**config.mk**
```make
export PLATFORM = asap7
export DESIGN_NAME = pipe_hazard_ctrl
export DESIGN_NICKNAME = d
export VERILOG_FILES = /design/src/rtl/pipe_hazard_ctrl.sv
export SDC_FILE = /design/constraint.sdc
export NUM_CORES = 1
export LEC_CHECK = 0
export ABC_AREA = 1
export BUFFER_PORTS_ARGS = -buffer_cell BUFx2_ASAP7_75t_R
export CAP_MARGIN = 20
export CORE_MARGIN = 0.75
export CORE_UTILIZATION = 30
export CORNER = WC
export CTS_BUF_LIST = BUFx16f_ASAP7_75t_R
export CTS_CLUSTER_SIZE = 10
export DETAILED_ROUTE_END_ITERATION = 6
export SETUP_SLACK_MARGIN = 5.0
export SYNTH_ARGS = -nofsm -noshare
export SYNTH_HDL_FRONTEND = slang
export SYNTH_SLANG_ARGS = --single-unit
export TNS_END_PERCENT = 100
```
**constraint.sdc**
```tcl
# times in ps, capacitances in fF
create_clock -name clock -period 940 [get_ports clock]
set_clock_uncertainty 10 [all_clocks]
set_input_delay 282 -clock clock [delete_from_list [all_inputs] [get_ports clock]]
set_output_delay 282 -clock clock [all_outputs]
set_load 5 [all_outputs]
```
**src/rtl/pipe_hazard_ctrl.sv**
```systemverilog
// Hazard controller: shadow pipeline, load-use stall, forwarding select, multi-cycle FPU stall FSM, branch flush.
// Define FLOAT_RF_EN to track a separate float register file (f0 is a real register).
module pipe_hazard_ctrl #(
    parameter int STAGES      = 3,
    parameter int BR_STAGE    = 2,
    parameter int RAW         = 5,
    parameter int FPU_MAX_CYC = 16
) (
    input  logic                          clock,
    input  logic                          clear,
    input  logic                          id_valid,
    input  logic [RAW-1:0]                id_rd,
    input  logic [RAW-1:0]                id_rs1,
    input  logic [RAW-1:0]                id_rs2,
    input  logic                          id_rs1_used,
    input  logic                          id_rs2_used,
    input  logic                          id_regwrite,
    input  logic                          id_memread,
    input  logic                          id_fpu_multi,
    input  logic                          id_float_rd,
    input  logic                          id_float_rs1,
    input  logic                          id_float_rs2,
    input  logic                          fpu_done,
    input  logic                          branch_taken,
    output logic                          pc_en,
    output logic                          ifid_en,
    output logic                          ifid_flush,
    output logic                          idex_bubble,
    output logic [STAGES-1:0]             flush_mask,
    output logic [$clog2(STAGES+1)-1:0]   fwd_a,
    output logic [$clog2(STAGES+1)-1:0]   fwd_b,
    output logic                          fpu_busy,
    output logic                          fpu_timeout
);
    localparam int FW = $clog2(STAGES + 1);
    localparam int CW = $clog2(FPU_MAX_CYC);

    typedef enum logic {IDLE, BUSY} state_t;
    state_t state, state_n;

    logic id_f_rd, id_f_rs1, id_f_rs2;
`ifdef FLOAT_RF_EN
    assign id_f_rd  = id_float_rd;
    assign id_f_rs1 = id_float_rs1;
    assign id_f_rs2 = id_float_rs2;
`else
    assign id_f_rd  = 1'b0;
    assign id_f_rs1 = 1'b0;
    assign id_f_rs2 = 1'b0;
    logic unused_float;
    assign unused_float = id_float_rd ^ id_float_rs1 ^ id_float_rs2;
`endif

    logic [STAGES:1] e_valid, e_rw, e_mr, e_fpu, e_frd;
    logic [RAW-1:0]  e_rd [1:STAGES];
    logic [STAGES:1] n_valid, n_rw, n_mr, n_fpu, n_frd;
    logic [RAW-1:0]  n_rd [1:STAGES];
    logic [STAGES:1] kill;
    logic [RAW-1:0]  ex_rs1, ex_rs2;
    logic            ex_u1, ex_u2, ex_f1, ex_f2;
    logic [CW-1:0]   cnt, cnt_n;
    logic            hold1, ins_bubble, load_use, fpu_exit, cnt_last;
    logic            unused_tail;

    assign unused_tail = e_mr[STAGES] ^ e_fpu[STAGES];

    // Integer x0 never matches; float f0 does, and the two files never alias.
    function automatic logic reg_match(input logic [RAW-1:0] rd, input logic rd_f,
                                       input logic [RAW-1:0] rs, input logic rs_f);
        return (rd == rs) && (rd_f == rs_f) && (rd_f || (rd != '0));
    endfunction

    assign cnt_last = (cnt == CW'(FPU_MAX_CYC - 1));
    assign fpu_exit = (state == BUSY) && (fpu_done || cnt_last);
    assign load_use = id_valid && e_valid[1] && e_mr[1] &&
                      ((id_rs1_used && reg_match(e_rd[1], e_frd[1], id_rs1, id_f_rs1)) ||
                       (id_rs2_used && reg_match(e_rd[1], e_frd[1], id_rs2, id_f_rs2)));

    always_comb begin
        pc_en       = 1'b1;
        ifid_en     = 1'b1;
        ifid_flush  = 1'b0;
        idex_bubble = 1'b0;
        flush_mask  = '0;
        fpu_busy    = 1'b0;
        fpu_timeout = 1'b0;
        kill        = '0;
        hold1       = 1'b0;
        ins_bubble  = 1'b0;
        state_n     = state;
        cnt_n       = cnt;
        if (clear) begin
            fpu_busy = (state == BUSY);
            if (branch_taken) begin
                ifid_flush = 1'b1;
                ins_bubble = 1'b1;
                for (int k = 1; k < BR_STAGE; k++) begin
                    flush_mask[k-1] = 1'b1;
                    kill[k]         = 1'b1;
                end
                if (state == BUSY) kill[1] = 1'b1;
            end else if (state == BUSY) begin
                pc_en       = 1'b0;
                ifid_en     = 1'b0;
                fpu_timeout = cnt_last && !fpu_done;
                if (fpu_exit) ins_bubble = 1'b1;
                else          hold1      = 1'b1;
            end else if (load_use) begin
                pc_en       = 1'b0;
                ifid_en     = 1'b0;
                idex_bubble = 1'b1;
                ins_bubble  = 1'b1;
            end
            case (state)
                IDLE: if (e_valid[1] && e_fpu[1] && !kill[1]) begin
                    state_n = BUSY;
                    cnt_n   = '0;
                end
                BUSY: if (branch_taken || fpu_exit) begin
                    state_n = IDLE;
                    cnt_n   = '0;
                end else begin
                    cnt_n = cnt + 1'b1;
                end
                default: state_n = IDLE;
            endcase
        end
    end

    // Shadow pipeline advance; stage 2 takes a bubble while the FPU holds stage 1.
    always_comb begin
        n_valid = e_valid;
        n_rw    = e_rw;
        n_mr    = e_mr;
        n_fpu   = e_fpu;
        n_frd   = e_frd;
        n_rd    = e_rd;
        for (int k = 2; k <= STAGES; k++) begin
            n_valid[k] = e_valid[k-1] && !kill[k-1];
            n_rw[k]    = e_rw[k-1];
            n_mr[k]    = e_mr[k-1];
            n_fpu[k]   = e_fpu[k-1];
            n_frd[k]   = e_frd[k-1];
            n_rd[k]    = e_rd[k-1];
        end
        if (hold1) begin
            n_valid[1] = e_valid[1];
            n_rw[1]    = e_rw[1];
            n_mr[1]    = e_mr[1];
            n_fpu[1]   = e_fpu[1];
            n_frd[1]   = e_frd[1];
            n_rd[1]    = e_rd[1];
            n_valid[2] = 1'b0;
        end else begin
            n_valid[1] = id_valid && !ins_bubble;
            n_rw[1]    = id_regwrite;
            n_mr[1]    = id_memread;
            n_fpu[1]   = id_fpu_multi;
            n_frd[1]   = id_f_rd;
            n_rd[1]    = id_rd;
        end
    end

    // Forwarding for the EX sources: nearest (smallest k) producer wins.
    always_comb begin
        fwd_a = '0;
        fwd_b = '0;
        if (clear) begin
            for (int k = STAGES; k >= 2; k--) begin
                if (e_valid[k] && e_rw[k] && ex_u1 && reg_match(e_rd[k], e_frd[k], ex_rs1, ex_f1))
                    fwd_a = FW'(k);
                if (e_valid[k] && e_rw[k] && ex_u2 && reg_match(e_rd[k], e_frd[k], ex_rs2, ex_f2))
                    fwd_b = FW'(k);
            end
        end
    end

    always_ff @(posedge clock or negedge clear) begin
        if (!clear) state <= IDLE;
        else        state <= state_n;
    end

    always_ff @(posedge clock or negedge clear) begin
        if (!clear) begin
            e_valid <= '0;
            cnt     <= '0;
            ex_u1   <= 1'b0;
            ex_u2   <= 1'b0;
        end else begin
            e_valid <= n_valid;
            cnt     <= cnt_n;
            if (!hold1) begin
                ex_u1 <= id_valid && id_rs1_used;
                ex_u2 <= id_valid && id_rs2_used;
            end
        end
    end

    always_ff @(posedge clock) begin
        e_rw  <= n_rw;
        e_mr  <= n_mr;
        e_fpu <= n_fpu;
        e_frd <= n_frd;
        e_rd  <= n_rd;
        if (!hold1) begin
            ex_rs1 <= id_rs1;
            ex_rs2 <= id_rs2;
            ex_f1  <= id_f_rs1;
            ex_f2  <= id_f_rs2;
        end
    end
endmodule

```
==> results of run 1 <==
==> per-layer routing <==
layer / vias to the layer above / global-route usage / share of wire
M1: 805 / - / -
M2: 1030 / 0.1182 / 0.44
M3: 61 / 0.09714 / 0.46
M4: 26 / 0.01433 / 0.051
M5: 0 / 0.01880 / 0.045
M6: 0 / 0 / 0
M7: - / 0 / 0
==> power by group through the flow <==
stage / combinational [mW] / clock (mW) / sequential (mW)
2_1_floorplan: 0.0263 / 0 / 0.0502
4_1_cts: 0.0269 / 0.0456 / 0.0518
3_3_place_gp: 0.0267 / 0 / 0.0524
6_report: 0.0268 / 0.0454 / 0.0517
3_5_place_dp: 0.0269 / 0 / 0.0525
5_1_grt: 0.0283 / 0.0470 / 0.0522
==> state kept, by name, indices dropped and copies added, names as in the netlist <==
name / flops
cnt: 4
ex_rs2: 5
e_rd: 15
e_rw: 3
e_mr: 1
state: 1
ex_rs1: 5
e_valid: 3
e_fpu: 1
ex_u2: 1
ex_u1: 1
==> worst reg2reg max path, stage by stage, from the launching register on <==
cell and delay [ps]:
DFFASRHQNx1 131, NOR2x2 46, AND3x4 55, AND2x4 40, INVx5 42, OA211x2 58
==> synthesized netlist by cell type, types with 2 or more instances <==
cell         number
OA21x2            2
DFFHQNx1         30
AND2x2            4
DFFASRHQNx1      10
AND3x1           12
AOI211x1          2
AO22x1            2
AND4x1            2
INVx5             2
NOR3x1            2
AOI21x1           4
OR3x1             4
XOR2x2            9
AO21x1           10
OAI21x1           8
NAND2x1          17
OR4x1             3
AO21x2           10
NOR2x2            2
XNOR2x2          12
OAI22x1           3
NAND3x1           3
NOR2x1           28
OA211x2           2
BUFx2             6
BUFx6f            2
INVx1            30
==> worst max-delay path by stage <==
| stage | start | endpoint | slack, ps | depth (start not counted) |
|---|---|---|---|---|
| final | clear | fpu_timeout | 103 | 6 |
| after global routing | clear | fpu_timeout | 88 | 6 |
| after CTS | clear | fpu_timeout | 101 | 6 |
| after detailed placement | clear | fpu_timeout | 101 | 6 |
| after global placement | clear | fpu_timeout | 103 | 6 |
| after floorplan | id_rs2[4] | pc_en | 143 | 6 |
==> area by class of cell <==
cell class	count	share of cell area
Tie cell	12	0.01411
Timing Repair Buffer	35	0.06860
Tap cell	74	0.05802
Inverter	33	0.04234
Clock buffer	5	0.04312
Multi-Input combinational cell	145	0.4316
Sequential cell	40	0.3371
Clock inverter	3	0.005096
==> stage by stage <==
stage               cell area (sq um)  hold WS (ps)  cells
finish                          37.19         57.66    347
global route                    37.19         61.49    347
CTS                             37.19         57.55    347
detailed placement              35.40         56.96    339
global placement                35.40         56.05    339
floorplan                       31.89         55.48    241
==> kinds of logic (layout without fill, tap and decap cells) <==
kind of cell    Yosys count  in the layout
simple gates             80             80
compound gates           44             44
buf+inv                  44             76
flops                    40             40
xor+xnor                 21             21
other cells               2             12
==> impl_metrics.env, run 1 <==
export IMPL_status="completed"
export IMPL_layout_common_cells="BUFx2 (35), INVx1 (30), DFFHQNx1 (30), NOR2x1 (28), NAND2x1 (17)"
export IMPL_tightestPinTransition_ps=121.6
export IMPL_reg2regPathDepth=5
export IMPL_die_height_microns=11.74
export IMPL_multiInputGateArea_sq_um=16.05
export IMPL_nNetsFinal=300
export IMPL_yosys_area_share_simple=0.2466
export IMPL_powerDensity_mw_per_mm2=3330
export IMPL_period_needed_ps=837.2
export IMPL_area_growth_syn_to_layout_pct=18.27
export IMPL_ant_nets=0
export IMPL_pwr_share_seq=0.417
export IMPL_antenna_cells=0
export IMPL_slew_headroom=0.6201
export IMPL_synthArstFlopShare=0.2500
export IMPL_path_buf_inv=3
export IMPL_slew_violations=0
export IMPL_synth_top_area_frac=0.2782
export IMPL_synth_seq_area_share=0.3987
export IMPL_cp_required_ps=648
export IMPL_cap_violations=0
export IMPL_wl_per_cell_microns=1.539
export IMPL_die_w_microns=11.74
export IMPL_wl_m4_microns=27
export IMPL_final_hold_viol_count=0
export IMPL_drt_vias_per_instance=5.539
export IMPL_via_count=1922
export IMPL_root_buffer="BUFx16f"
export IMPL_synthXorXnorAreaFrac=0.1071
export IMPL_layout_commonest_cell="BUFx2"
export IMPL_dieArea_sq_um=137.8
export IMPL_gr_total_overflow=0
export IMPL_hold_start="e_rw[1]"
export IMPL_netlist_area_sq_um=31.45
export IMPL_final_seq_area_sq_um=12.54
export IMPL_ys_types=37
export IMPL_avgSynthCellArea_sq_um=0.1361
export IMPL_cts_inserted_buffers=5
export IMPL_grt_max_degree=34
export IMPL_path_delay_family="buffers and inverters"
export IMPL_reg2reg_to="e_valid[2]"
export IMPL_place_congestion=0.5562
export IMPL_synth_comb_area_leader="simple AND/OR/NAND/NOR gates"
export IMPL_rsz0062_at_grt="false"
export IMPL_slowest_delay_ps=62
export IMPL_clkTransAtPathRegs_ps=14
export IMPL_drc_errors=0
export IMPL_crit_arrival_ps=545
export IMPL_clock_sinks=40
export IMPL_netlist_top_cells_area="DFFHQNx1 (28%), DFFASRHQNx1 (12%), NOR2x1 (7.8%)"
export IMPL_start_kind="primary input"
export IMPL_p_sw_uw=35.59
export IMPL_final_util=0.3648
export IMPL_synthAdderAreaFrac=0
export IMPL_track_usage=0.05071
export IMPL_cts_resized=0
export IMPL_grt_pass1_vias=1916
export IMPL_clockBufferDepth=2
export IMPL_power_share_clock=0.366
export IMPL_peakVddDrop_mv=1.110
export IMPL_drt_iter0_drc=29
export IMPL_hold_end="e_rw[2]"
export IMPL_intPower_uw=87.87
export IMPL_setup_ws_ps=102.8
export IMPL_swShare=0.2874
export IMPL_fin_crit_sh=0.8906
export IMPL_crit_path_end_kind="primary output"
export IMPL_cts_tree="done"
export IMPL_h_tree_depth=2
export IMPL_drive_gt1_frac=0.3260
export IMPL_synth_compound_area_share=0.1567
export IMPL_synth_flop_cell="DFFHQNx1"
export IMPL_port_buffers=35
export IMPL_yosys_area_top_type="DFFHQNx1"
export IMPL_setup_viol=0
export IMPL_detailed_place_hpwl_microns=436.9
export IMPL_setup_worst_path_class="in -> out"
export IMPL_io_pins=41
export IMPL_ys_ff_latch=40
export IMPL_max_freq_mhz=1195
export IMPL_yosysWarningCount=1
export IMPL_cp_slowest_cell="BUFx2"
export IMPL_netlist_instances=231
export IMPL_cts_setup_buffers=0
export IMPL_path_cells="BUFx2, INVx5, NOR2x2, AND3x4, AND2x2, BUFx2"
export IMPL_drt_m2_wl_microns=235
export IMPL_cts_hold_buffers=0
export IMPL_num_rows=37
export IMPL_clock_latency_ps=56
export IMPL_initial_core_util=0.3085
export IMPL_path_max_fanout=14
export IMPL_fp_coreArea_sq_um=102.0
export IMPL_dr_wl_m3_microns=247
export IMPL_routed_wl_microns=534
export IMPL_fill_cells=509
export IMPL_whs_path_depth=1
export IMPL_r2r_start="state"
export IMPL_worstHoldPathType="reg -> reg"
export IMPL_place_ws_ps=101.0
export IMPL_power_leakage_nw=396.0
export IMPL_dr_pass1_iters=2
export IMPL_ff2ff_setup_slack_ps=524
export IMPL_cpMostUsedCell="BUFx2"
export IMPL_fin_setup_tns_ps=0
export IMPL_power_frac_comb=0.216
export IMPL_finalPower_uw=123.9
export IMPL_grt_pass1_wl_microns=889
(Power assumes the default switching activity.)
==> run 2, diff against run 1 <==
- CORE_UTILIZATION: 30 -> 40
==> run 2 against run 1 <==
Combinational power hardly changed. Worst hold slack worse by 1.0 ps. Wire length is 8.2% lower. Maximum frequency is 0.55% higher. Register-to-register slack better by 2 ps. Critical path type unchanged. Critical endpoint unchanged. Largest power group unchanged.
==> impl_metrics.env, run 2 (same netlist as run 1, synthesis figures left out) <==
export IMPL_dp_cells=329
export IMPL_wl_per_cell_microns=1.454
export IMPL_fill_cells=409
export IMPL_slowest_delay_ps=59
export IMPL_crit_path_end_kind="primary output"
export IMPL_largest_reg_flops=15
export IMPL_initial_core_util=0.4110
export IMPL_clock_sinks=40
export IMPL_instances_no_fill=337
export IMPL_final_hold_viol_count=0
export IMPL_setup_worst_path_class="in -> out"
export IMPL_ant_nets=0
export IMPL_routed_wl_microns=490
export IMPL_cts_setup_buffers=0
export IMPL_setup_viol=0
export IMPL_path_delay_family="buffers and inverters"
export IMPL_io_pins=41
export IMPL_cts_resized=0
export IMPL_root_buffer="BUFx16f"
export IMPL_track_usage=0.05914
export IMPL_drc_errors=0
export IMPL_via_count=1878
export IMPL_peakVddDrop_mv=0.9801
export IMPL_die_w_microns=10.37
export IMPL_cp_required_ps=648
export IMPL_h_tree_depth=2
export IMPL_dieArea_sq_um=107.5
export IMPL_place_congestion=0.5278
export IMPL_drive_gt1_frac=0.3260
export IMPL_clockBufferDepth=2
export IMPL_cpMostUsedCell="BUFx2"
export IMPL_worstHoldPathType="reg -> reg"
export IMPL_path_buf_inv=3
export IMPL_final_seq_area_sq_um=12.54
export IMPL_cap_violations=0
export IMPL_power_leakage_nw=402.7
export IMPL_detailed_place_hpwl_microns=398.9
export IMPL_powerDensity_mw_per_mm2=3492
export IMPL_max_freq_mhz=1201
export IMPL_grt_max_degree=34
export IMPL_clock_latency_ps=56
export IMPL_drt_m2_wl_microns=216
export IMPL_drt_iter0_drc=20
export IMPL_clkTransAtPathRegs_ps=17
export IMPL_grt_pass1_wl_microns=811
export IMPL_period_needed_ps=832.6
export IMPL_status="completed"
export IMPL_drt_vias_per_instance=5.573
export IMPL_layout_commonest_cell="BUFx2"
export IMPL_tightestPinTransition_ps=117.7
export IMPL_port_buffers=35
export IMPL_fp_coreArea_sq_um=76.52
export IMPL_slew_violations=0
export IMPL_crit_arrival_ps=541
export IMPL_dr_wl_m3_microns=230
export IMPL_grt_pass1_vias=1846
export IMPL_die_height_microns=10.37
export IMPL_start_kind="primary input"
export IMPL_regMostFlops="e_rd"
export IMPL_path_cells="BUFx2, INVx5, NOR2x2, AND3x4, AND2x2, BUFx2"
export IMPL_fin_setup_tns_ps=0
export IMPL_dr_pass1_iters=2
export IMPL_cts_inserted_buffers=5
export IMPL_cts_hold_buffers=0
export IMPL_layout_common_cells="BUFx2 (35), INVx1 (30), DFFHQNx1 (30), NOR2x1 (28), NAND2x1 (17)"
export IMPL_slew_headroom=0.6323
export IMPL_reg_top3="e_rd: 15 flops, ex_rs1: 5 flops, ex_rs2: 5 flops"
export IMPL_num_rows=32
export IMPL_path_max_fanout=14
export IMPL_cts_tree="done"
export IMPL_area_growth_syn_to_layout_pct=18.22
export IMPL_antenna_cells=0
export IMPL_ff2ff_setup_slack_ps=525
export IMPL_nNetsFinal=300
export IMPL_gr_total_overflow=0
export IMPL_final_util=0.4859
export IMPL_fin_crit_sh=0.8858
export IMPL_cp_slowest_cell="BUFx2"
export IMPL_wl_m4_microns=21
export IMPL_multiInputGateArea_sq_um=16.05
export IMPL_rsz0062_at_grt="false"
## run 2: layout make-up
cell class / count / share of cell area
Timing Repair Buffer: 35 / 0.06863
Tie cell: 12 / 0.01412
Multi-Input combinational cell: 145 / 0.4318
Clock buffer: 6 / 0.05176
Inverter: 33 / 0.04235
Tap cell: 64 / 0.05020
Sequential cell: 40 / 0.3373
Clock inverter: 2 / 0.003922
## run 2: worst paths after layout
check                      cells after the start    start          end
max                                            6    clear  fpu_timeout
min                                            1  e_rw[1]      e_rw[2]
max reg2reg                                    5    state   e_valid[2]
min reg2reg                                    1  e_rw[1]      e_rw[2]
max in group asynchronous                      1    clear   e_valid[3]
min in group asynchronous                      1    clear       cnt[2]
## run 2: routing by layer
metal | GRT usage | share of wire | vias to the layer above
M1 | - | - | 805
M7 | 0 | 0 | -
M4 | 0.01526 | 0.043 | 25
M5 | 0.03027 | 0.047 | 0
M2 | 0.1324 | 0.44 | 989
M6 | 0 | 0 | 0
M3 | 0.1122 | 0.47 | 59
## run 2: per-stage QoR
stage	cell area, sq um	hold WS [ps]	worst slack [ps]	power [mW]
4_1_cts	37.18	58.62	104.1	0.1307
2_1_floorplan	31.89	55.48	142.8	0.07648
3_5_place_dp	35.11	60.06	104.0	0.07929
5_1_grt	37.18	61.94	90.49	0.1336
3_3_place_gp	35.11	59.85	105.4	0.07914
6_report	37.18	56.62	107.4	0.1298
## run 2: where the power goes
part | switching, mW | internal, mW | leakage (nW)
Sequential | 0.00685 | 0.0446 | 116
Combinational | 0.0126 | 0.0138 | 243
Clock | 0.0165 | 0.0350 | 44.6
Total | 0.0360 | 0.0934 | 403
